==> src/rtl/clk_ratio_monitor_if.sv <==
// clk_ratio_monitor_if: divided-clock stimulus and measurement results bundled between driver and monitor
interface clk_ratio_monitor_if #(parameter int DivRatio_Width = 3);
  logic                      i_div_clk;
  logic                      i_meas_en;
  logic [DivRatio_Width-1:0] i_exp_ratio;
  logic [DivRatio_Width:0]   o_high_cnt;
  logic [DivRatio_Width:0]   o_low_cnt;
  logic [DivRatio_Width:0]   o_ratio;
  logic                      o_valid;
  logic                      o_locked;
  logic [1:0]                o_err_code;
  modport master (output i_div_clk, i_meas_en, i_exp_ratio,
                  input  o_high_cnt, o_low_cnt, o_ratio, o_valid, o_locked, o_err_code);
  modport slave  (input  i_div_clk, i_meas_en, i_exp_ratio,
                  output o_high_cnt, o_low_cnt, o_ratio, o_valid, o_locked, o_err_code);
endinterface

==> src/rtl/clk_ratio_monitor.sv <==
// clk_ratio_monitor: measures high/low time of a divided clock in reference cycles and tracks lock to an expected ratio
module clk_ratio_monitor #(
  parameter int DivRatio_Width = 3,
  parameter int Lock_Count     = 4
) (
  input  logic                  i_ref_clk,
  input  logic                  i_rst_n,
  clk_ratio_monitor_if.slave    bus
);
  localparam int CW = DivRatio_Width + 1;
  localparam int LW = $clog2(Lock_Count + 1);
  typedef enum logic [1:0] {IDLE, WAIT_RISE, MEAS_HIGH, MEAS_LOW} state_e;
  state_e          state_q;
  logic            div_q;
  logic [CW-1:0]   cnt_q, high_q;
  logic [LW-1:0]   lock_q;
  logic            rise, fall, timeout;
  logic [CW-1:0]   ratio_d, diff_d;
  logic [1:0]      chk_d;
  logic [LW-1:0]   lock_d;
  assign rise    = bus.i_div_clk & ~div_q;
  assign fall    = ~bus.i_div_clk & div_q;
  assign timeout = (state_q != IDLE) && (cnt_q == '1);
  assign ratio_d = high_q + cnt_q;
  assign diff_d  = (high_q > cnt_q) ? high_q - cnt_q : cnt_q - high_q;
  // Legal duty: equal halves for even ratios, halves differing by one for odd
  assign chk_d   = (ratio_d != CW'(bus.i_exp_ratio)) ? 2'b01 :
                   (ratio_d[0] ? (diff_d != CW'(1)) : (diff_d != '0)) ? 2'b10 : 2'b00;
  assign lock_d  = (lock_q == LW'(Lock_Count)) ? lock_q : lock_q + 1'b1;
  always_ff @(posedge i_ref_clk or negedge i_rst_n) begin
    if (!i_rst_n) begin
      state_q        <= IDLE;
      div_q          <= 1'b0;
      cnt_q          <= '0;
      high_q         <= '0;
      lock_q         <= '0;
      bus.o_high_cnt <= '0;
      bus.o_low_cnt  <= '0;
      bus.o_ratio    <= '0;
      bus.o_valid    <= 1'b0;
      bus.o_locked   <= 1'b0;
      bus.o_err_code <= 2'b00;
    end else begin
      div_q          <= bus.i_div_clk;
      bus.o_valid    <= 1'b0;
      bus.o_err_code <= 2'b00;
      if (!bus.i_meas_en) begin
        state_q      <= IDLE;
        cnt_q        <= '0;
        lock_q       <= '0;
        bus.o_locked <= 1'b0;
      end else if (timeout) begin
        state_q        <= WAIT_RISE;
        cnt_q          <= '0;
        lock_q         <= '0;
        bus.o_locked   <= 1'b0;
        bus.o_err_code <= 2'b11;
      end else begin
        case (state_q)
          IDLE: state_q <= WAIT_RISE;
          WAIT_RISE: begin
            cnt_q   <= rise ? CW'(1) : cnt_q + 1'b1;
            state_q <= rise ? MEAS_HIGH : WAIT_RISE;
          end
          MEAS_HIGH: begin
            if (fall) begin
              high_q  <= cnt_q;
              cnt_q   <= CW'(1);
              state_q <= MEAS_LOW;
            end else if (bus.i_div_clk) cnt_q <= cnt_q + 1'b1;
          end
          default: begin
            if (rise) begin
              bus.o_high_cnt <= high_q;
              bus.o_low_cnt  <= cnt_q;
              bus.o_ratio    <= ratio_d;
              bus.o_valid    <= 1'b1;
              bus.o_err_code <= chk_d;
              lock_q         <= (chk_d == 2'b00) ? lock_d : '0;
              bus.o_locked   <= (chk_d == 2'b00) && (lock_d == LW'(Lock_Count));
              cnt_q          <= CW'(1);
              state_q        <= MEAS_HIGH;
            end else if (!bus.i_div_clk) cnt_q <= cnt_q + 1'b1;
          end
        endcase
      end
    end
  end
endmodule

==> src/flat_wrapper.sv <==
// flat-port wrapper written by rule: the top's interface ports become plain ports
module clk_ratio_monitor_flat 
#(
  parameter int DivRatio_Width = 3,
  parameter int Lock_Count     = 4
)
  (i_ref_clk, i_rst_n, bus_i_div_clk, bus_i_meas_en, bus_i_exp_ratio, bus_o_high_cnt, bus_o_low_cnt, bus_o_ratio, bus_o_valid, bus_o_locked, bus_o_err_code);
  clk_ratio_monitor_if #(.DivRatio_Width(DivRatio_Width)) bus_i ();
  input  logic i_ref_clk;
  input  logic i_rst_n;
  input wire logic [$bits(bus_i.i_div_clk)-1:0] bus_i_div_clk;
  input wire logic [$bits(bus_i.i_meas_en)-1:0] bus_i_meas_en;
  input wire logic [$bits(bus_i.i_exp_ratio)-1:0] bus_i_exp_ratio;
  output wire logic [$bits(bus_i.o_high_cnt)-1:0] bus_o_high_cnt;
  output wire logic [$bits(bus_i.o_low_cnt)-1:0] bus_o_low_cnt;
  output wire logic [$bits(bus_i.o_ratio)-1:0] bus_o_ratio;
  output wire logic [$bits(bus_i.o_valid)-1:0] bus_o_valid;
  output wire logic [$bits(bus_i.o_locked)-1:0] bus_o_locked;
  output wire logic [$bits(bus_i.o_err_code)-1:0] bus_o_err_code;
  assign bus_i.i_div_clk = bus_i_div_clk;
  assign bus_i.i_meas_en = bus_i_meas_en;
  assign bus_i.i_exp_ratio = bus_i_exp_ratio;
  assign bus_o_high_cnt = bus_i.o_high_cnt;
  assign bus_o_low_cnt = bus_i.o_low_cnt;
  assign bus_o_ratio = bus_i.o_ratio;
  assign bus_o_valid = bus_i.o_valid;
  assign bus_o_locked = bus_i.o_locked;
  assign bus_o_err_code = bus_i.o_err_code;
  clk_ratio_monitor #(.DivRatio_Width(DivRatio_Width), .Lock_Count(Lock_Count)) u_core (.i_ref_clk(i_ref_clk), .i_rst_n(i_rst_n), .bus(bus_i));
endmodule
==> config.mk <==
export PLATFORM = asap7
export DESIGN_NAME = clk_ratio_monitor_flat
export DESIGN_NICKNAME = d
export VERILOG_FILES = /design/src/rtl/clk_ratio_monitor_if.sv /design/src/rtl/clk_ratio_monitor.sv /design/src/flat_wrapper.sv
export SDC_FILE = /design/constraint.sdc
export NUM_CORES = 1
export LEC_CHECK = 0
export BUFFER_PORTS_ARGS = -buffer_cell BUFx2_ASAP7_75t_R
export CAP_MARGIN = 20
export CORE_MARGIN = 1
export CORE_UTILIZATION = 45
export CORNER = TC
export CTS_CLUSTER_SIZE = 14
export DETAILED_ROUTE_END_ITERATION = 6
export GPL_TIMING_DRIVEN = 1
export PLACE_DENSITY_LB_ADDON = 0.05
export SYNTH_ARGS = -nofsm -noshare
export SYNTH_HDL_FRONTEND = slang
export SYNTH_SLANG_ARGS = --single-unit
==> constraint.sdc <==
# times in ps, capacitances in fF
create_clock -name i_ref_clk -period 410 [get_ports i_ref_clk]
set_input_delay 82 -clock i_ref_clk [delete_from_list [all_inputs] [get_ports i_ref_clk]]
set_output_delay 82 -clock i_ref_clk [all_outputs]
set_load 1 [all_outputs]
==> results.md, run 1 <==
Routing:
- The count of antenna-violating nets left after detailed routing is 0.
- For this block, wires on M2 add up to 198 um.
- Dividing the detail-routed wire length by the instance count gives 1.50 um.
- The first-pass iteration count of the detailed router is 3.
- The average vias per placed instance is 5.89.
- In this run, the number of DRC markers left after iteration 0 of detailed routing was 15.
- The wire length on M4 is 33 um.
- For this block, the via count after detailed routing is 1,967.
- The highest signal layer in the routed design is M5.
- The total wire length is 502 um.
- After detailed routing, the M3 layer carries 250 um of wire.
- After detailed routing, the number of remaining DRC violations is 0.

Worst setup path:
- In this run the critical register-to-register path is launched from u_core.cnt_q[0]$_DFFE_PN0P_.
- The setup slack on the worst flop-to-flop path is 6 ps.
- The kind of end point of the critical path is a flop.
- The cell depth of the worst flop-to-flop path is 11.
- The critical path is of the reg2reg type.
- The critical path data required time is 442 ps.
- The worst setup path is launched from a flop.
- The data arrival time at the worst-slack endpoint is 435 ps.
- The endpoint identified for the worst register-to-register timing path is u_core.bus.o_locked$_DFFE_PN0P_.
- The most critical setup path has its startpoint at u_core.cnt_q[0]$_DFFE_PN0P_.
- In this run the worst path has a maximum fanout of 3.

Clock network:
- The tree is rooted in a BUFx2.
- The number of CTS-inserted buffers is 5.
- The clock sink count is 30.
- The later pin in the worst-skew pair is clocked with a latency of 50 ps.
- The post-cts repair resize count is 0.
- In this run the post-CTS setup repair buffer count came out at 0.
- The number of buffers on the longest clock path is 2.
- The clock tree from TritonCTS is done.
- Clock-pin slew was measured on the worst setup and hold paths at 29 ps.
- In this run the number of H-tree levels came out at 2.

STA:
- The max-slew violation count is 0.
- The actual transition at the worst max-transition pin is 129 ps.
- The post-route setup TNS is 0 ps.
- The count of final hold-check violations is 0.
- Setup repair after global routing could not meet its margin everywhere.
- The worst slew slack as a fraction of its limit is 59.7%.
- The minimum clock period is 404 ps.
- The maximum frequency from static timing analysis is 2480 MHz.
- The clock arrives with 4.54 ps of skew.
- Setup violations remaining at the end of the flow were counted as 0.
- In the finished design, the share of the clock period the worst path needs comes to 98.4%.

Worst hold path:
- The end of the worst hold path is u_core.div_q$_DFF_PN0_.
- The depth of the worst hold-timing path is 1.
- The min-delay analysis places its worst path in the category in2reg.
- The worst hold path begins at bus_i_div_clk.

Die:
- After floorplanning, the core was divided into 29 placement rows.
- The die is 10.0 um tall.
- The count of pins on the block boundary is 23.
- The initial utilization of the core area, before any placement, comes to 46.4%.
- The full die area is 101 um2.
- After floorplanning, the core was sized to cover 62.6 um2.
- The die is 10.0 um wide.

Flow run:
- The tool flagged a number of max-cap violations equal to 0.

Yosys:
- Averaged over all synthesized cells, the footprint is 0.136 um2.
- Counting distinct cell types in the post-synthesis netlist gives 37.
- In the synthesized netlist the dominant register cell turns out to be DFFASRHQNx1.
- In this run, synthesis produced a sequential element count of 30.
- The cell count after synthesis came out at 214.
- In the synthesized netlist the async set-or-reset flop fraction comes to 100%.
- Of the synthesized area, sequential elements account for 39.2%.
- After synthesis the cells add up to 29.0 um2.
- For this run, the number of Yosys warnings is 1.

Final layout:
- For this run, the number of standard cells in the final layout without fillers is 334.
- The layout filler cell count is 376.
- In the final layout, the share of cells above drive strength 1 is 35.9%.
- The number of antenna repair diodes is 0.
- The area growth from synthesis to layout is 19.1%.
- For this run, the post-layout net count is 286.

Placed design:
- The number of I/O port buffers is 22.
- The number of instances in the placed design is 326.
- The sum of net half-perimeters after detailed placement is 390 um.
- At the end of routability-driven placement, the weighted congestion stood at 0.509.

Global routing:
- Global routing finished with a remaining overflow of 0.
- Global routing used 6.71% of the available tracks across all layers.
- The number of global-route vias before repair was 1,953.
- Entering global routing, the biggest net connects 31 pins.
- The first global-routing pass estimated 862 um of wire.

Power:
- The worst-case IR drop observed on VDD is 1670 uV.
- The power consumption is 0.000281 W.
- For this design the ratio of total power to cell area is 8130 nW/um2.
- The leakage power figure is 24.4 nW.

Run status:
- The flow ran to the end, and the final reports show no timing, DRC or antenna violations.
## worst max-delay path: stages, from the launching register on
cell         delay [ps]
DFFASRHQNx1          64
OR2x2                29
FAx1                 20
INVx1                18
FAx1                 57
XNOR2x2              39
NAND2x1              11
OR5x1                57
NOR3x1               18
OAI21x1              18
NAND2x1              21
AO32x2               32
## flip-flops by register name, indices dropped and copies added (netlist names)
signal                 count
u_core.lock_q              3
u_core.bus.o_ratio         4
u_core.bus.o_low_cnt       4
u_core.cnt_q               4
u_core.state_q             2
u_core.high_q              4
u_core.bus.o_valid         1
u_core.bus.o_locked        1
u_core.bus.o_err_code      2
u_core.bus.o_high_cnt      4
u_core.div_q               1
## worst max-delay path by stage
stage          depth (start not counted)                               to  slack, ps
6_report                              11  u_core.bus.o_locked$_DFFE_PN0P_          6
5_1_grt                               11  u_core.bus.o_locked$_DFFE_PN0P_         -8
4_1_cts                               11  u_core.bus.o_locked$_DFFE_PN0P_          6
3_5_place_dp                          11  u_core.bus.o_locked$_DFFE_PN0P_         14
3_3_place_gp                          11  u_core.bus.o_locked$_DFFE_PN0P_         16
2_1_floorplan                         12  u_core.bus.o_locked$_DFFE_PN0P_          2
## power breakdown
group	internal, W	total (W)	switching, W
clock network	0.0000330	0.0000620	0.0000290
registers	0.0000783	0.0000875	0.00000926
logic	0.0000663	0.000131	0.0000651
## routing by layer
layer	vias to the layer above	GRT usage (%)
M4	21	2.04
M6	0	0
M1	780	-
M5	0	2.30
M3	68	13.7
M7	-	0
M2	1098	14.7
## cell usage in the layout, fill, tap and decap left out, types with 2 or more instances in the layout
cell type,count
TIEHIx1,30
XNOR2x1,3
AOI21x1,2
DFFASRHQNx1,30
OAI21x1,6
OA211x2,3
OA21x2,23
FAx1,4
XNOR2x2,7
INVx1,36
NOR2x1,6
BUFx2,28
OR2x2,4
AO32x1,2
MAJx2,5
BUFx3,9
OR4x1,4
OR3x1,7
AO21x1,10
AOI211x1,3
AND3x1,4
NAND2x1,22
AND2x2,13
## Yosys cell counts, drive strengths merged, types with 5 or more instances
| master | instances | area, um2 |
|---|---|---|
| NAND2 | 22 | 1.92 |
| OA21 | 23 | 2.35 |
| OAI21 | 6 | 0.700 |
| AO21 | 10 | 0.875 |
| BUF | 6 | 0.612 |
| MAJ | 5 | 0.656 |
| INV | 37 | 1.63 |
| OR3 | 7 | 0.612 |
| NOR2 | 7 | 0.671 |
| XNOR2 | 10 | 1.65 |
| DFFASRHQN | 30 | 11.4 |
| AND2 | 13 | 1.14 |
## what timing repair did
item | in CTS | in global routing
setup endpoints to repair | 0 | 2
hold buffers | 0 | 0
hold endpoints to repair | 0 | 0
## cell type report
| cell class | count | area [um2] | share of cell area (%) |
|---|---|---|---|
| tie cells | 30 | 1.31 | 3.80 |
| inverters | 37 | 1.63 | 4.72 |
| multi-input cells | 140 | 15.4 | 44.4 |
| clock buffers | 8 | 0.816 | 2.36 |
| repair buffers | 31 | 2.39 | 6.92 |
| well taps | 58 | 1.69 | 4.89 |
| flip-flops and latches | 30 | 11.4 | 32.9 |
## cell families after synthesis
kind of cell | after synthesis | synth area share (%)
AO/OA/AOI/OAI | 54 | 20.6
AND/OR/NAND/NOR | 66 | 21.1
XOR/XNOR | 11 | 6.23
adder cells (fa/ha/maj) | 9 | 5.08
flip-flops | 30 | 39.2
other | 1 | 0.151
buffers and inverters | 43 | 7.74
## metrics by stage
step	utilization [%]	setup WS (ps)	hold WS, ps	instance area (um2)
2_1_floorplan	-	2.30	60.8	30.3
3_3_place_gp	53.9	16.5	70.5	33.8
3_5_place_dp	53.9	13.7	70.8	33.8
4_1_cts	55.2	5.82	32.8	34.6
5_1_grt	55.2	-8.02	29.9	34.6
6_report	55.2	6.48	34.3	34.6
Note: power is estimated with default switching activity, not from simulation.
==> run 2, diff against run 1 <==
CTS_BUF_LIST = BUFx8_ASAP7_75t_R   (was unset)
==> results.md, run 2 (synthesis gave the netlist of run 1 again) <==
Routing:
- Dividing the detail-routed via count by the number of cells gives 6.03.
- The detail route stage leaves a number of antenna-violating nets equal to 0.
- For this block, wires on M2 add up to 191 um.
- The DRC violation count after routing is 0.
- The detailed router placed 2,013 vias in this run.
- The count of routing violations after the opening detailed-route iteration is 23.
- The detailed-routed wire length on M3 is 256 um.
- The total wire length is 502 um.
- The first-pass iteration count of the detailed router is 2.
- Dividing the detail-routed wire length by the instance count gives 1.50 um.
- After detailed routing, the M4 layer carries 35 um of wire.

STA:
- The count of final hold-check violations was 0.
- The setup clock skew after layout is 2.38 ps.
- Setup violations remaining at the end of the flow were counted as 0.
- The minimum clock period is 399 ps.
- Based on the critical path, the design can be clocked at up to 2510 MHz.
- The max-slew violation count is 0.
- The post-route clock period utilization is 97.2%.
- The worst slew slack as a fraction of its limit is 57.8%.
- Setup repair after global routing could not meet its margin everywhere.
- The actual transition at the worst max-transition pin is 135 ps.
- The post-route setup TNS is 0 ps.

Die:
- In this run the horizontal extent of the chip is 10.0 um.
- The die is 10.0 um tall.
- For this configuration, the core starts out at a cell density of 46.4%.
- The count of pins on the block boundary is 23.
- The floorplan step defined a die boundary enclosing 101 um2.
- The core region is 62.6 um2.
- The count of standard-cell rows is 29.

Final layout:
- The area growth from synthesis to layout is 20.3%.
- The most common cell after layout, fill and taps aside is INVx1.
- The number of antenna repair diodes is 0.
- The final cell count without fillers is 334.
- The area of all placed cells without fillers is 34.9 um2.
- At the end of the flow, the number of nets in the layout was 286.
- Of the cells placed in the final design, the portion with a size suffix greater than 1 is 35.5%.
- In the layout the commonest cells are INVx1, DFFASRHQNx1, TIEHIx1, OA21x2.

Worst setup path:
- The data arrival time at the worst-slack endpoint is 427 ps.
- In this run the worst path has a maximum fanout of 3.
- The start of the worst register-to-register path is u_core.cnt_q[0]$_DFFE_PN0P_.
- The critical path data required time is 438 ps.
- The worst setup path is of the reg2reg kind.
- STA classifies the critical path startpoint as a flop.
- The critical path launch point is u_core.cnt_q[0]$_DFFE_PN0P_.
- STA classifies the critical path endpoint as a flop.

Clock network:
- The clock latency on the worst-skew pair is 46 ps.
- The post-CTS setup repair buffer count is 0.
- Clock tree synthesis selected as its root buffer the cell BUFx8.
- Counting the buffers created by CTS gives 5.
- The post-cts repair resize count is 0.
- After clock tree synthesis, the clock-pin slew on the worst setup and hold paths is 14 ps.
- The hold-fix buffer count after cts is 0.
- TritonCTS built the clock tree.
- The tree built by TritonCTS fans out to 30 sinks.
- The H-tree depth reported by CTS is 2.
- The number of buffers on the longest clock path is 2.

Worst hold path:
- The worst hold path class is in2reg.
- The startpoint identified for the worst hold timing path is bus_i_div_clk.

Placed design:
- After detailed placement, the design holds a cell count of 326.
- The cell area after placement is 33.8 um2.
- In this run the tool buffered the top-level ports with 22 buffer cells.
- The sum of net half-perimeters after detailed placement is 390 um.
- Routability-driven placement finished with a final weighted congestion of 0.509.

Flow run:
- The number of max-capacitance violations reported is 0.

Power:
- Combinational logic is responsible for 43.8% of the overall power.
- The internal power contribution is 0.000196 W.
- In this run the static leakage power is 25.0 nW.
- The part of the power in the clock network is 26.9%.
- The share of total power dissipated in sequential elements is 29.3%.
- Of the total power, the share spent switching nets is 34.9%.
- The worst IR drop on VDD is 2090 uV.
- The analysis attributes to net switching a power of 0.000105 W.
- Power spread over the standard cell area amounts to 8610 nW/um2.

Global routing:
- The remaining global-route overflow is 0.
- The wire length of the first global-routing pass is 859 um.
- The maximum number of pins on one net before global-route repair is 31.
- In the global route stage, overall resource usage came out at 6.67%.
- The number of global-route vias before repair was 1,944.

Run status:
- The flow ran to the end, and the final reports show no timing, DRC or antenna violations.
## run 2: critical path: stages (launching register included)
cell	delay (ps)
DFFASRHQNx1	59
OR2x2	29
FAx1	20
INVx1	18
FAx1	57
XNOR2x2	39
NAND2x1	11
OR5x1	57
NOR3x1	18
OAI21x1	18
NAND2x1	21
AO32x2	32
## run 2: power by group through the flow
stage / Sequential [W] / Combinational, W / Clock, W
6_report: 0.0000882 / 0.000132 / 0.0000809
5_1_grt: 0.0000891 / 0.000138 / 0.0000850
4_1_cts: 0.0000884 / 0.000132 / 0.0000823
3_5_place_dp: 0.0000897 / 0.000132 / 0
3_3_place_gp: 0.0000894 / 0.000132 / 0
2_1_floorplan: 0.0000915 / 0.000106 / 0
## run 2: routing by layer
metal  part of all wire (%)  up-vias  track usage, %
M4                      7.0       19            1.92
M7                        0        -               0
M5                      3.8        0            2.17
M2                       38     1129            14.5
M3                       51       84            13.8
M1                        -      781               -
M6                        0        0               0
## run 2: final timing paths
check | end | cells past startpoint | slack, ps
min reg2reg | u_core.bus.o_high_cnt[2]$_DFFE_PN0P_ | 2 | 71
min | u_core.div_q$_DFF_PN0_ | 1 | 42
min in group asynchronous | u_core.div_q$_DFF_PN0_ | 1 | 56
max reg2reg | u_core.bus.o_locked$_DFFE_PN0P_ | 11 | 11
max in group asynchronous | u_core.bus.o_low_cnt[0]$_DFFE_PN0P_ | 1 | 323
max | u_core.bus.o_locked$_DFFE_PN0P_ | 11 | 11
## run 2: per-stage QoR
stage	total power [W]	util (%)	hold slack (ps)	setup slack, ps
CTS	0.000303	55.8	41.8	10.6
floorplan	0.000198	-	60.8	2.30
detailed placement	0.000222	53.9	70.8	13.7
global placement	0.000222	53.9	70.5	16.5
global route	0.000313	55.8	42.3	-3.41
finish	0.000301	55.8	42.0	11.3
## run 2: layout make-up
cell class / count / area, um2
Fill cell: 379 / 27.7
Timing Repair Buffer: 31 / 2.39
Multi-Input combinational cell: 140 / 15.4
Tie cell: 30 / 1.31
Clock buffer: 6 / 1.05
Sequential cell: 30 / 11.4
Tap cell: 58 / 1.69
Inverter: 37 / 1.63
Clock inverter: 2 / 0.102
==> run 3, diff against run 2 <==
PLACE_DENSITY = 0.68   (was unset)
PLACE_DENSITY_LB_ADDON = unset   (was 0.05)
==> results.md, run 3 (synthesis gave the netlist of run 1 again) <==
Worst setup path:
- STA classifies the critical path startpoint as a flop.
- The largest fanout of any net on the critical path is 3.
- For the worst setup path, the data required time is 439 ps.
- For the worst setup path, the data arrival time is 427 ps.
- STA classifies the critical path endpoint as a flop.
- The critical path is of the reg2reg type.

Power:
- The leakage power figure is 25.0 nW.
- The worst IR drop on VDD is 2110 uV.
- In this run the power density over the cells is 8640 nW/um2.

Placed design:
- Buffers placed on the I/O ports in this run total 22.
- The wire-length estimate of the detail-placed layout is 384 um.
- At the end of routability-driven placement, the weighted congestion stood at 0.510.
- At the placement stage, the worst setup path has a slack of 13.1 ps.

STA:
- After layout, the worst path uses 97.0% of the clock period.
- The max-slew violation count was 0.
- For the final routed database, the setup TNS stands at 0 ps.
- The count of final hold-check violations is 0.
- The worst slew slack as a fraction of its limit is 58.2%.
- At the pin with the least slew margin, the transition time is 134 ps.
- The final setup violation count is 0.
- Setup repair after global routing could not meet its margin everywhere.
- The minimum clock period is 398 ps.
- The smallest hold slack is 42.1 ps.
- After layout, the worst setup slack is 12.3 ps.
- Derived from the worst setup path, the maximum achievable clock frequency is 2510 MHz.
- The setup clock skew after layout is 2.04 ps.

Routing:
- Using the TritonRoute via totals, the vias-per-cell ratio works out to 6.01.
- The pre-antenna-repair detailed-routing pass consisted of 2 iterations.
- The detail route stage leaves a number of antenna-violating nets equal to 0.
- The via total after detailed routing is 2,002.
- For this run, design rule violations remaining after detail routing come to 0.
- The count of routing violations after the opening detailed-route iteration is 20.
- The routed design has 492 um of wire.
- After detailed routing, the average wire length per cell comes to 1.48 um.

Final layout:
- The library cell used most frequently in the layout, excluding fill and tap cells, is INVx1.
- The repair_antennas step left the layout with diodes totalling 0.
- The final core utilization is 55.7%.
- The layout cell share with drive strength beyond 1 is 35.3%.
- The final net count is 285.
- Counting the fill cells in the layout gives 367.
- In the layout the commonest cells are INVx1, DFFASRHQNx1, TIEHIx1, OA21x2.
- The relative area change from synthesis to final layout is 20.2%.

Clock network:
- Counting the buffers created by CTS gives 5.
- The H-tree was split into 2 levels.
- The clock sink count is 30.
- The clock latency on the worst-skew pair is 47 ps.
- The clock tree from TritonCTS is done.
- The post-cts repair resize count is 0.
- The number of buffers on the longest clock path is 2.
- In this run the clock root is driven by a BUFx8.
- Clock-pin slew was measured on the worst setup and hold paths at 14 ps.

Die:
- In this run the standard cell core region covers 62.6 um2.
- The die height is 10.0 um.
- The overall die width is 10.0 um.
- 23 I/O pins were placed.
- The starting density of the core is 46.4%.
- Row generation in the floorplan step produced 29 rows.
- The die covers 101 um2.

Global routing:
- The global routing usage on M4 is 2.04%.
- Global routing used 6.46% of the available tracks.
- Summed over all layers, the global routing overflow is 0.
- The wire length of the first global-routing pass is 837 um.
- M2 is the most crowded layer.
- The M2 capacity usage during global routing is 14.4%.
- The maximum number of pins on one net before global-route repair is 31.
- The number of global-route vias before repair is 1,884.
- In the global route stage, M3 resource usage came out at 13.0%.

Worst hold path:
- The tightest min-delay check is of the in2reg type.

Flow run:
- Max-cap violations in this run came to 0.

Run status:
- The flow ran to the end, and the final reports show no timing, DRC or antenna violations.
## run 3: cell count changes in the layout (fill, tap and decap cells not counted), sizes merged
cell	previous run	this run
BUF	37	36
## run 3: final timing paths
path,startpoint,end,slack [ps],depth (start not counted)
setup / recovery,u_core.cnt_q[0]$_DFFE_PN0P_,u_core.bus.o_locked$_DFFE_PN0P_,12,11
hold / removal,bus_i_div_clk,u_core.div_q$_DFF_PN0_,42,1
setup reg to reg,u_core.cnt_q[0]$_DFFE_PN0P_,u_core.bus.o_locked$_DFFE_PN0P_,12,11
hold reg to reg,u_core.bus.o_high_cnt[2]$_DFFE_PN0P_,u_core.bus.o_high_cnt[2]$_DFFE_PN0P_,70,2
max in group asynchronous,i_rst_n,u_core.bus.o_ratio[2]$_DFFE_PN0P_,324,1
min in group asynchronous,i_rst_n,u_core.div_q$_DFF_PN0_,56,1
## run 3: power breakdown
group	total (W)	internal, W	switching (W)	leakage [nW]
clock	0.0000815	0.0000505	0.0000310	1.51
combinational	0.000131	0.0000664	0.0000651	18.6
sequential	0.0000883	0.0000790	0.00000931	4.84
total	0.000301	0.000196	0.000105	25.0
## run 3: cell type report
type	instances	area, um2	share of cell area (%)
clock buffers	6	1.05	3.01
clock inverters	2	0.102	0.293
inverters	37	1.63	4.68
multi-input cells	140	15.4	44.0
flip-flops and latches	30	11.4	32.6
well taps	58	1.69	4.85
tie cells	30	1.31	3.76
repair buffers	30	2.36	6.77
## run 3: metal layers
layer  vias to the layer above  part of all wire, %  wire, um
M2                        1122                   40       197
M6                           0                    0         0
M4                          21                  6.5        32
M3                          82                   50       245
M7                           -                    0         0
M1                         777                    -         -
M5                           0                  3.3        16
## run 3: per-stage QoR
| step | instance area, um2 | instances | total power [W] |
|---|---|---|---|
| finish | 34.9 | 333 | 0.000301 |
| global route | 34.9 | 333 | 0.000313 |
| CTS | 34.9 | 333 | 0.000304 |
| detailed placement | 33.7 | 325 | 0.000222 |
| global placement | 33.7 | 325 | 0.000221 |
| floorplan | 30.3 | 243 | 0.000198 |
## run 3: timing repair
item | in CTS | in global routing
setup endpoints to repair | 0 | 1
setup buffers | 0 | 0
hold buffers | 0 | 0
## run 3: critical path, stage by stage (launching register included)
cell	delay, ps
DFFASRHQNx1	60
OR2x2	30
FAx1	20
INVx1	18
FAx1	56
XNOR2x2	38
NAND2x1	10
OR5x1	55
NOR3x1	20
OAI21x1	18
NAND2x1	22
AO32x2	32
